<file path="src/rtl/mips_pkg.sv">
// Shared definitions for the MIPS front end: fetch FSM states and
// instruction field positions.
package mips_pkg;

    localparam int INST_W     = 32;
    localparam int OPCODE_MSB = 31;
    localparam int OPCODE_LSB = 26;

    localparam logic [INST_W-1:0] NOP = 32'h0000_0000;

    typedef enum logic [1:0] {
        FETCH = 2'd0,
        WAIT  = 2'd1,
        DRAIN = 2'd2
    } fetchState_e;

endpackage

</file>
<file path="src/rtl/instr_fetch_buffer.sv">
// instr_buffer: DEPTH-entry FIFO of {instruction, pc} pairs sitting between
// instruction memory and decode. Head entry is presented combinationally.
module instr_buffer
    import mips_pkg::*;
#(
    parameter  int DEPTH = 2,
    localparam int PTR_W = $clog2(DEPTH),
    localparam int CNT_W = PTR_W + 1
) (
    input  logic              clk,
    input  logic              rst_n,
    input  logic              flush,
    input  logic              push,
    input  logic [INST_W-1:0] pushInst,
    input  logic [31:0]       pushPc,
    input  logic              pop,
    output logic              headValid,
    output logic [INST_W-1:0] headInst,
    output logic [31:0]       headPc,
    output logic [CNT_W-1:0]  count
);

    logic [INST_W-1:0] instMem [DEPTH];
    logic [31:0]       pcMem   [DEPTH];
    logic [PTR_W-1:0]  wrPtr;
    logic [PTR_W-1:0]  rdPtr;

    // Entry storage; contents are only meaningful while counted as occupied
    always_ff @(posedge clk) begin
        if (push) begin
            instMem[wrPtr] <= pushInst;
            pcMem[wrPtr]   <= pushPc;
        end
    end

    // Pointers wrap naturally because DEPTH is a power of two
    always_ff @(posedge clk or negedge rst_n) begin
        if (!rst_n) begin
            wrPtr <= '0;
            rdPtr <= '0;
            count <= '0;
        end else if (flush) begin
            wrPtr <= '0;
            rdPtr <= '0;
            count <= '0;
        end else begin
            if (push) wrPtr <= wrPtr + 1'b1;
            if (pop)  rdPtr <= rdPtr + 1'b1;
            case ({push, pop})
                2'b10:   count <= count + 1'b1;
                2'b01:   count <= count - 1'b1;
                default: ;
            endcase
        end
    end

    assign headValid = (count != '0);
    assign headInst  = instMem[rdPtr];
    assign headPc    = pcMem[rdPtr];

endmodule

</file>
<file path="src/rtl/instr_fetch.sv">
// instr_fetch: owns the PC, issues one-at-a-time word reads to instruction
// memory and feeds returned words through instr_buffer to decode.
// Redirects from execute flush the buffer and retarget the PC; a request
// already in flight is drained (DRAIN) and its data discarded.
module instr_fetch
    import mips_pkg::*;
#(
    parameter logic [31:0] RESET_PC = 32'h0000_0000,
    parameter int          DEPTH    = 2
) (
    input  logic              clk,
    input  logic              rst_n,
    output logic              imem_req,
    output logic [31:0]       imem_addr,
    input  logic              imem_rvalid,
    input  logic [INST_W-1:0] imem_rdata,
    input  logic              redirect_valid,
    input  logic [31:0]       redirect_pc,
    output logic              if_valid,
    input  logic              if_ready,
    output logic [INST_W-1:0] if_inst,
    output logic [5:0]        if_opcode,
    output logic [31:0]       if_pc,
    output logic [31:0]       if_pc_plus4
);

    localparam int CNT_W = $clog2(DEPTH) + 1;

    fetchState_e       state;
    fetchState_e       stateNext;
    logic [31:0]       pc;
    logic [31:0]       reqAddr;
    logic [31:0]       redirectTarget;
    logic [CNT_W-1:0]  count;
    logic              outstanding;
    logic              room;
    logic              roomAfterPush;
    logic              issue;
    logic              push;
    logic              pop;
    logic              headValid;
    logic [INST_W-1:0] headInst;
    logic [31:0]       headPc;

    // Every non-FETCH state has exactly one request in flight
    assign outstanding    = (state != FETCH);
    assign pop            = headValid & if_ready;
    assign redirectTarget = redirect_pc & 32'hFFFF_FFFC;
    assign room           = (int'(count) + int'(outstanding)) < DEPTH;
    assign roomAfterPush  = (int'(count) + 1 - int'(pop)) < DEPTH;

    // State register
    always_ff @(posedge clk or negedge rst_n) begin
        if (!rst_n) state <= FETCH;
        else        state <= stateNext;
    end

    // Next-state logic; redirect overrides everything except draining a stale request
    always_comb begin
        stateNext = state;
        case (state)
            FETCH: if (issue) stateNext = WAIT;
            WAIT: begin
                if (redirect_valid)              stateNext = imem_rvalid ? FETCH : DRAIN;
                else if (imem_rvalid && !issue)  stateNext = FETCH;
            end
            DRAIN: if (imem_rvalid) stateNext = FETCH;
            default: stateNext = FETCH;
        endcase
    end

    // Output logic: request issue and buffer push
    always_comb begin
        issue = 1'b0;
        push  = 1'b0;
        if (rst_n && !redirect_valid) begin
            case (state)
                FETCH: issue = room;
                WAIT: begin
                    if (imem_rvalid) begin
                        push  = 1'b1;
                        issue = roomAfterPush;
                    end
                end
                default: ;
            endcase
        end
    end

    // PC and address of the request in flight
    always_ff @(posedge clk or negedge rst_n) begin
        if (!rst_n) begin
            pc      <= {RESET_PC[31:2], 2'b00};
            reqAddr <= '0;
        end else if (redirect_valid) begin
            pc <= redirectTarget;
        end else if (issue) begin
            pc      <= pc + 32'd4;
            reqAddr <= pc;
        end
    end

    instr_buffer #(.DEPTH(DEPTH)) u_buffer (
        .clk       (clk),
        .rst_n     (rst_n),
        .flush     (redirect_valid),
        .push      (push),
        .pushInst  (imem_rdata),
        .pushPc    (reqAddr),
        .pop       (pop),
        .headValid (headValid),
        .headInst  (headInst),
        .headPc    (headPc),
        .count     (count)
    );

    assign imem_req    = issue;
    assign imem_addr   = pc;
    assign if_valid    = headValid;
    assign if_inst     = headValid ? headInst : NOP;
    assign if_pc       = headValid ? headPc : 32'h0000_0000;
    assign if_opcode   = if_inst[OPCODE_MSB:OPCODE_LSB];
    assign if_pc_plus4 = if_pc + 32'd4;

endmodule

</file>
<file path="config.mk">
export PLATFORM = asap7
export DESIGN_NAME = instr_fetch
export DESIGN_NICKNAME = d
export VERILOG_FILES = /design/src/rtl/mips_pkg.sv /design/src/rtl/instr_fetch_buffer.sv /design/src/rtl/instr_fetch.sv
export SDC_FILE = /design/constraint.sdc
export NUM_CORES = 1
export LEC_CHECK = 0
export ABC_AREA = 1
export BUFFER_PORTS_ARGS = -buffer_cell BUFx2_ASAP7_75t_R
export CAP_MARGIN = 25
export CORE_MARGIN = 1.2
export CORE_UTILIZATION = 56
export CORNER = BC
export DETAILED_ROUTE_END_ITERATION = 10
export HOLD_SLACK_MARGIN = 6.0
export PLACE_DENSITY = 0.83
export SLEW_MARGIN = 20
export SYNTH_ARGS = -nofsm -noshare
export SYNTH_HDL_FRONTEND = slang
export SYNTH_HIERARCHICAL = 1
export SYNTH_MINIMUM_KEEP_SIZE = 0
export SYNTH_SLANG_ARGS = --single-unit
</file>
<file path="constraint.sdc">
# times in ps, capacitances in fF
create_clock -name clk -period 380 [get_ports clk]
set_input_delay 19 -clock clk [delete_from_list [all_inputs] [get_ports clk]]
set_output_delay 19 -clock clk [all_outputs]
set_load 5 [all_outputs]
</file>
==> results of run 1 <==
## power by group
| group | switching (µW) | internal [µW] | total (µW) |
|---|---|---|---|
| registers | 225 | 1150 | 1380 |
| logic | 1420 | 1160 | 2590 |
| clock network | 321 | 352 | 674 |
## area by class of cell
class | count | share of cell area
Timing Repair Buffer | 510 | 0.1809
Clock buffer | 21 | 0.02089
Timing Repair inverter | 1 | 0.0002776
Multi-Input combinational cell | 901 | 0.4239
Tap cell | 126 | 0.01749
Clock inverter | 11 | 0.009230
Inverter | 167 | 0.03553
Tie cell | 72 | 0.01499
Sequential cell | 194 | 0.2967
## metrics by stage
step / setup WS (ps) / util / cell area (µm²) / hold slack (ps)
after detailed placement: 70.81 / 0.6233 / 182.6 / 20.34
after global placement: 74.86 / 0.6233 / 182.6 / 20.51
after floorplan: 110.6 / - / 170.8 / 2.097
after global routing: 0.9048 / 0.7170 / 210.1 / 7.214
after CTS: 0.9191 / 0.7163 / 209.9 / 6.386
final: 15.79 / 0.7170 / 210.1 / 6.538
## sequential cells by signal, indices dropped and copies added, names as in the netlist
name / cells
u_buffer/wrPtr: 1
u_buffer/instMem: 64
u_buffer/rdPtr: 1
reqAddr: 30
imem_addr: 30
state: 2
u_buffer/count: 2
u_buffer/pcMem: 64
## synthesized netlist by cell type (all sizes together), types with 2 or more instances
library cell / number
AOI22: 23
NOR2: 238
XNOR2: 7
XOR2: 36
NAND2: 176
NAND3: 23
AND2: 78
TIEHI: 2
OAI21: 43
DFFHQN: 128
INV: 167
AND4: 2
AND3: 30
OR2: 4
OA21: 65
DFFASRHQN: 66
AOI21: 7
BUF: 87
NOR3: 3
AO21: 162
## repair_timing
action                                  4_1_cts  5_1_grt
endpoints found under the hold margin       154        0
gates resized for setup                       0        3
hold buffers                                287        0
setup buffers                                 0        1
endpoints found under the setup margin        0       14
## worst register-to-register path: cells and delay by family (launching register included)
kind	cells	stage delay (ps)
compound gates	1	18
simple gates	4	106
flops	1	57
buf+inv	3	119
## path summary, 6_finish.rpt
path                                       from                      to  slack, ps
max                              u_buffer/rdPtr         if_pc_plus4[27]         16
min                                       rst_n                state[1]          7
max reg2reg                            state[1]  u_buffer/instMem[1][9]         70
min reg2reg                u_buffer/pcMem[1][1]    u_buffer/pcMem[1][1]         45
max in group asynchronous                 rst_n             reqAddr[25]        312
min in group clk                  imem_rdata[7]  u_buffer/instMem[1][7]          9
## cell families after synthesis
| logic type | share of synthesized area |
|---|---|
| AND/OR/NAND/NOR | 0.3076 |
| XOR/XNOR | 0.04128 |
| buffers and inverters | 0.09777 |
| flip-flops | 0.3716 |
| AO/OA/AOI/OAI | 0.1810 |
| other | 0.0007821 |
## per-layer routing
| layer | up-vias | track usage | wire length, µm |
|---|---|---|---|
| M1 | 5149 | - | - |
| M2 | 6979 | 0.2666 | 1395 |
| M3 | 765 | 0.2376 | 1817 |
| M4 | 70 | 0.03506 | 415 |
| M5 | 0 | 0.01702 | 63 |
| M6 | 0 | 0 | 0 |
| M7 | - | 0 | 0 |
==> summary.md, run 1 <==
| Metric | Value |
|---|---|
| Critical path arrival | 345 ps |
| Sink Count | 194 |
| Status | finished clean |
| Yosys top cell by area | DFFHQNx1 |
| Yosys top cell area share | 0.2225 |
| Vias in the first global route | 12021 |
| Antenna violation net count after detailed routing | 0 |
| WL/cell | 1.843 µm |
| Setup tns final | 0 ps |
| # rows | 63 |
| Via count | 12963 |
| Worst path cell trace | INVx2 -> NOR2x1 -> AO21x1 -> NAND3x1 -> NOR2x2 -> NAND2x2 -> INVx2 -> NAND2x1 -> NOR2x1 -> XOR2x2 -> BUFx2 |
| Area of the die | 388.4 µm² |
| Avg Inst Size Synth | 0.1241 µm² |
| Max-cap violations | 0 |
| Die H | 19.71 µm |
| PD cells | 22070 nW/µm² |
| Post-Layout Cell Count | 2003 |
| DRT Pass-1 Iters | 4 |
| Clock latency at the later pin of the worst-skew pair | 65 ps |
| Vias/cell | 6.472 |
| Fmax | 2746 MHz |
| Min Clock Period, post-route | 364.2 ps |
| Starting Density | 0.5726 |
| Remaining global-route overflow | 0 |
| CORE AREA | 293.0 µm² |
| Largest net degree at the start of global routing | 76 |
| Setup-failing EPs final | 0 |
| Slew @ Worst Pin | 159.3 ps |
| Routability cong. | 0.5489 |
| Max_slew headroom | 0.5021 |
| HPWL after DPL | 2.424 mm |
| DRC violations left | 0 |
| Post-Route WL | 3.691 mm |
| WP buf/inv | 3 |
| CP startpoint kind | flop |
| Leading cell type in the layout, fill and taps excluded | BUFx2 |
| Fraction of layout cells with a size suffix above 1 | 0.4022 |
| CP Max Fanout | 14 |
| Post-Synthesis Cells | 1352 |
| Placed Cells | 1682 |
| Area contributors post-synth | DFFHQNx1 (22%), DFFASRHQNx1 (15%), NOR2x1 (12%) |
| Crit path max-delay family | simple AND/OR/NAND/NOR gates |
| Die X | 19.71 µm |
| Period utilisation layout | 0.9584 |
| H-tree Lvls | 4 |
| Clock buffer depth | 2 |
| Mapped Area | 167.8 µm² |
| RSZ-0062 raised after global routing | false |
| Critical path class | reg2out |
| Total global-route track usage | 0.1145 |
| Ys Warns | 33 |
| IO buf count | 200 |
| Commonest cells after routing, fill and taps aside | BUFx2 (489), NOR2x1 (231), NAND2x1 (170) |
| Pleak | 0.1236 µW |
| CTS tree | built |
| Stages on the worst setup path | 11 |
| Total chip power | 4637 µW |
| Root buffer cell | BUFx4 |
| WP data required | 361 ps |
| Reg2reg path depth | 8 |
| Seq cells post-synth | 194 |
| Yosys cell types | 39 |
| Seq/Total Area, Yosys | 0.3716 |
| Ant. Diodes | 0 |
| Slowest library cell on the worst path | DFFASRHQNx1 |
| Multi-input gate area | 89.07 µm² |
| Post-synth ARST share | 0.3402 |
| I/O pin count | 205 |
| Fill cells | 1327 |
| Synth Flop Type | DFFHQNx1 |
| Layout Nets | 1933 |
| Area taken by flip-flops and latches | 62.34 µm² |
| Maximum VDD drop | 9.032 mV |
| CP Capture Type | output pin |
| First-pass GRT wire length | 5.893 mm |
| Iter 0 DRT Violations | 167 |
| Worst Clk Skew | 5.978 ps |
| P&R area growth vs syn | 25.23% |
| CP max stage delay | 60 ps |
| CTS Buf Count | 17 |
| Type of the worst min-delay path | in2async |
| CTS clk-pin slew, worst paths | 16 ps |
| Max-slew violations | 0 |
| Final Hold Viols | 0 |
Note: power is estimated with default switching activity, not from simulation.
==> inputs of run 2 (changes only) <==
- CORE_MARGIN: 1.2 -> unset
- PLACE_DENSITY: 0.83 -> 0.82
==> run 2 against run 1 <==
  * Final cell count decreased by 0.15%
  * Flip-flop and latch count is the same
  * Critical endpoint is now if_pc_plus4[31]
  * Non-clock buffer count fell by 4
  * Largest power group unchanged
  * Largest cell class unchanged
==> summary.md, run 2 (synthesized netlist as in run 1, its figures left out) <==
| Metric | Value |
|---|---|
| Status | finished clean |
| Post-route cell area | 210.3 µm² |
| Area of the die | 372.8 µm² |
| Critical path arrival | 342 ps |
| Setup-failing EPs final | 0 |
| Total global-route track usage | 0.1176 |
| Slew @ Worst Pin | 172.2 ps |
| WL M2 | 1.337 mm |
| WP data required | 361 ps |
| M3 WL | 1.784 mm |
| Biggest regs | u_buffer/instMem (64), u_buffer/pcMem (64) |
| Vias in the first global route | 11949 |
| Post-Route WL | 3.618 mm |
| Routability cong. | 0.5682 |
| CP Max Fanout | 22 |
| Root buffer cell | BUFx4 |
| Pleak | 0.1229 µW |
| Leading cell type in the layout, fill and taps excluded | BUFx2 |
| Most frequent CP cell | NOR2x1 |
| WP buf/inv | 3 |
| P&R area growth vs syn | 25.35% |
| Worst R2R Start | u_buffer/count[0] |
| Clock latency at the later pin of the worst-skew pair | 64 ps |
| M2 Use GR | 0.2685 |
| Period utilisation layout | 0.9512 |
| Clock buffer depth | 2 |
| GRT M3 Usage | 0.2455 |
| Fraction of layout cells with a size suffix above 1 | 0.4007 |
| Largest net degree at the start of global routing | 72 |
| Layout Nets | 1930 |
| Antenna violation net count after detailed routing | 0 |
| DRC violations left | 0 |
| First-pass GRT wire length | 5.707 mm |
| CORE AREA | 293.9 µm² |
| CTS clk-pin slew, worst paths | 14 ps |
| Remaining global-route overflow | 0 |
| # rows | 63 |
| H-tree Lvls | 4 |
| Commonest cells after routing, fill and taps aside | BUFx2 (487), NOR2x1 (231), NAND2x1 (171) |
| WL M4 | 419 µm |
| Critical path class | reg2out |
| Max_slew headroom | 0.4619 |
| CTS tree | built |
| CP startpoint kind | flop |
| GRT busiest layer | M2 |
| Max-cap violations | 0 |
| WL/cell | 1.809 µm |
| RSZ-0062 raised after global routing | false |
| HPWL after DPL | 2.349 mm |
| Max-slew violations | 0 |
| CTS Buf Count | 17 |
| Die X | 19.31 µm |
| GRT M4 Usage | 0.03671 |
| I/O pin count | 205 |
| Worst Setup SP | u_buffer/rdPtr |
| Setup tns final | 0 ps |
| Worst Clk Skew | 4.625 ps |
| Min-delay src | imem_rdata[16] |
| IO buf count | 200 |
| CP Capture Type | output pin |
| Starting Density | 0.5708 |
| Iter 0 DRT Violations | 291 |
| DRT Pass-1 Iters | 6 |
| Vias/cell | 6.439 |
| Die H | 19.31 µm |
| Min Clock Period, post-route | 361.5 ps |
| Final Hold Viols | 0 |
| Slowest library cell on the worst path | DFFASRHQNx1 |
| CP max stage delay | 62 ps |
| Worst path cell trace | INVx5 -> BUFx3 -> NOR2x1 -> AO21x1 -> AND3x1 -> NAND2x1 -> NOR2x1 -> NAND2x1 -> NOR2x1 -> XOR2x2 -> BUFx2 |
| Maximum VDD drop | 8.464 mV |
| Sink Count | 194 |
| Dpl cell area | 182.3 µm² |
| Fmax | 2767 MHz |
| Type of the worst min-delay path | in2reg |
| Via count | 12877 |
| Crit path max-delay family | simple AND/OR/NAND/NOR gates |
| Ant. Diodes | 0 |
| PD cells | 21980 nW/µm² |
[run 2: cell types whose count changed in the layout (fill, tap and decap cells not counted), sizes merged]
cell     change
INV          -2
NAND2        +1
CKINVDC      +4
BUF          -6
[run 2: worst paths after layout]
path / end / slack, ps / cells past startpoint
worst max-delay path: if_pc_plus4[31] / 19 / 11
worst min-delay path: u_buffer/instMem[1][16] / 9 / 5
worst max register to register: imem_addr[27] / 81 / 7
worst min register to register: u_buffer/instMem[1][6] / 45 / 2
max in group asynchronous: reqAddr[24] / 311 / 5
min in group asynchronous: u_buffer/count[0] / 10 / 6
[run 2: power breakdown]
group	internal [µW]	leakage (µW)	switching (µW)
sequential	1150	0.0251	227
combinational	1160	0.0926	1420
clock	334	0.00522	335
total	2640	0.123	1980
[run 2: worst min-delay path, cell delays in order]
cell,delay (ps)
BUFx2,11
BUFx2,13
BUFx2,12
BUFx2,13
OA21x2,16
[run 2: through the flow]
step / hold WS [ps] / setup slack [ps] / total power, µW / util / std cells
2_1_floorplan: 2.097 / 110.6 / 3364 / - / 1421
6_report: 8.973 / 18.55 / 4622 / 0.7155 / 2000
3_3_place_gp: 22.09 / 72.62 / 3753 / 0.6201 / 1679
5_1_grt: 6.163 / 6.379 / 4755 / 0.7155 / 2000
3_5_place_dp: 21.92 / 71.33 / 3775 / 0.6201 / 1679
4_1_cts: 6.427 / 2.700 / 4591 / 0.7149 / 1998
[run 2: layout make-up]
class | instances | area, µm²
flip-flops and latches | 194 | 62.34
clock inverters | 13 | 2.901
well taps | 126 | 3.674
tie cells | 72 | 3.149
repair inverters | 1 | 0.05832
multi-input cells | 902 | 89.16
fillers | 1338 | 83.63
inverters | 167 | 7.465
repair buffers | 506 | 37.51
clock buffers | 19 | 4.039
[run 2: layer usage]
metal  vias up  share of wire
M7           -              0
M6           0              0
M5           0          0.021
M4          85           0.12
M3         811           0.49
M2        6837           0.37
M1        5144              -
[run 2: repair_timing]
action,in CTS,in global routing
resized for setup,0,2
setup buffers,0,0
hold buffers,287,0
endpoints found under the hold margin,140,0
endpoints found under the setup margin,0,18
==> inputs of run 3 (changes only) <==
- PLACE_DENSITY: 0.82 -> 0.8
==> run 3 against run 2 <==
  * Clock-buffer cell count up 3
  * Fmax down 1.3%
  * Largest power group unchanged
  * Critical endpoint unchanged
  * Critical path type unchanged
  * Non-clock buffer count unchanged
  * Sequential share of layout area about the same
  * Worst hold slack better by 1.5 ps
  * Utilization down 0.084 points
  * Design area down 0.12%
  * Setup slack worse by 4.9 ps
  * First-iteration DRC count down 21%
  * Sequential power about the same
==> summary.md, run 3 (synthesized netlist as in run 1, its figures left out) <==
| Metric | Value |
|---|---|
| WP data required | 361 ps |
| Root buffer cell | BUFx4 |
| Layout Nets | 1929 |
| CORE AREA | 293.9 µm² |
| Area of the die | 372.8 µm² |
| Iter 0 DRT Violations | 229 |
| PD cells | 22140 nW/µm² |
| Clock buffer depth | 2 |
| I/O pin count | 205 |
| Max-cap violations | 0 |
| Post-Route WL | 3.571 mm |
| CTS clk-pin slew, worst paths | 16 ps |
| Type of the worst min-delay path | in2async |
| DRC violations left | 0 |
| CP Capture Type | output pin |
| IO buf count | 200 |
| Antenna violation net count after detailed routing | 0 |
| Period utilisation layout | 0.9641 |
| Sink Count | 194 |
| Setup ws final | 13.63 ps |
| Min Clock Period, post-route | 366.4 ps |
| Via count | 12746 |
| Routability cong. | 0.5721 |
| Leading cell type in the layout, fill and taps excluded | BUFx2 |
| WP buf/inv | 3 |
| Max_slew headroom | 0.4339 |
| # rows | 63 |
| Slew @ Worst Pin | 181.2 ps |
| Slowest library cell on the worst path | DFFASRHQNx1 |
| Final Util | 0.7146 |
| First-pass GRT wire length | 5.718 mm |
| WL/cell | 1.786 µm |
| Critical path arrival | 347 ps |
| HPWL after DPL | 2.366 mm |
| Worst Clk Skew | 5.173 ps |
| Status | finished clean |
| Die X | 19.31 µm |
| P&R area growth vs syn | 25.20% |
| Most frequent CP cell | NOR2x1 |
| Die H | 19.31 µm |
| Biggest regs | u_buffer/instMem (64), u_buffer/pcMem (64) |
| Commonest cells after routing, fill and taps aside | BUFx2 (487), NOR2x1 (231), NAND2x1 (170) |
| CTS tree | built |
| Clock latency at the later pin of the worst-skew pair | 65 ps |
| H-tree Lvls | 4 |
| Fmax | 2729 MHz |
| Fraction of layout cells with a size suffix above 1 | 0.4010 |
| DRT Pass-1 Iters | 4 |
| Critical path class | reg2out |
| Fill cells | 1386 |
| Worst hold slack | 10.44 ps |
| Ant. Diodes | 0 |
| Vias/cell | 6.376 |
| Crit path max-delay family | simple AND/OR/NAND/NOR gates |
| Final Hold Viols | 0 |
| Setup-failing EPs final | 0 |
| Post-CTS Setup Repair Bufs | 0 |
| Total global-route track usage | 0.1176 |
| Max-slew violations | 0 |
| Maximum VDD drop | 9.390 mV |
| Setup WS pre-CTS | 71.31 ps |
| CP Max Fanout | 23 |
| Starting Density | 0.5708 |
| CTS Buf Count | 17 |
| Vias in the first global route | 12057 |
| Largest net degree at the start of global routing | 76 |
| CP startpoint kind | flop |
| Remaining global-route overflow | 0 |
| Pleak | 0.1236 µW |
| CP max stage delay | 68 ps |
| Worst path cell trace | INVx6 -> BUFx6f -> NOR2x1 -> AO21x1 -> AND3x1 -> NAND2x1 -> NOR2x1 -> NAND2x1 -> NOR2x1 -> XOR2x2 -> BUFx2 |
-- run 3: timing repair --
| item | in CTS | in global routing |
|---|---|---|
| gates resized for setup | 0 | 3 |
| hold buffers | 285 | 1 |
| hold endpoints to repair | 164 | 2 |
| endpoints found under the setup margin | 0 | 16 |
-- run 3: worst register-to-register path, delay by kind of cell, from the launching register on --
family | cells | stage delay [ps]
AND/OR/NAND/NOR | 4 | 108
AO/OA/AOI/OAI | 1 | 17
buffers and inverters | 3 | 131
flip-flops | 1 | 56
-- run 3: area by class of cell --
type,instances,area (µm²),share of cell area
clock buffer,22,4.666,0.02221
clock inverter,10,1.823,0.008676
inverter,167,7.480,0.03561
multi-input combinational,901,89.07,0.4240
sequential,194,62.34,0.2968
tap,126,3.674,0.01749
tie,72,3.149,0.01499
timing repair buffer,506,37.76,0.1798
timing repair inverter,1,0.08748,0.0004165
-- run 3: where the power goes --
group          switching, µW  leakage (µW)  internal [µW]
clock                    324       0.00554            371
combinational           1420        0.0930           1160
sequential               224        0.0251           1150
total                   1970         0.124           2680
-- run 3: path summary, 6_finish.rpt --
path                                             start                endpoint  slack (ps)  cells after the start
worst max-delay path                    u_buffer/rdPtr         if_pc_plus4[31]          14                     11
worst min-delay path                             rst_n                state[0]          10                      4
worst max register to register                state[1]  u_buffer/instMem[1][2]          58                      8
worst min register to register  u_buffer/instMem[1][7]  u_buffer/instMem[1][7]          45                      2
max in group asynchronous                        rst_n           imem_addr[19]         323                      4
min in group clk                        redirect_valid            imem_addr[2]          12                      6
-- run 3: layer usage --
| metal | track usage | up-vias | routed length, µm | share of wire |
|---|---|---|---|---|
| M5 | 0.02058 | 0 | 65 | 0.018 |
| M1 | - | 5141 | - | - |
| M4 | 0.03703 | 69 | 405 | 0.11 |
| M2 | 0.2716 | 6766 | 1360 | 0.38 |
| M7 | 0 | - | 0 | 0 |
| M3 | 0.2434 | 770 | 1739 | 0.49 |
| M6 | 0 | 0 | 0 | 0 |
-- run 3: through the flow --
step	TNS (ps)	total power, µW	std cells	cell area (µm²)
after floorplan	0	3364	1421	170.8
after global placement	0	3758	1680	182.6
after detailed placement	0	3780	1680	182.6
after CTS	0	4624	1997	209.9
after global routing	-1.556	4787	1999	210.1
final	0	4652	1999	210.1
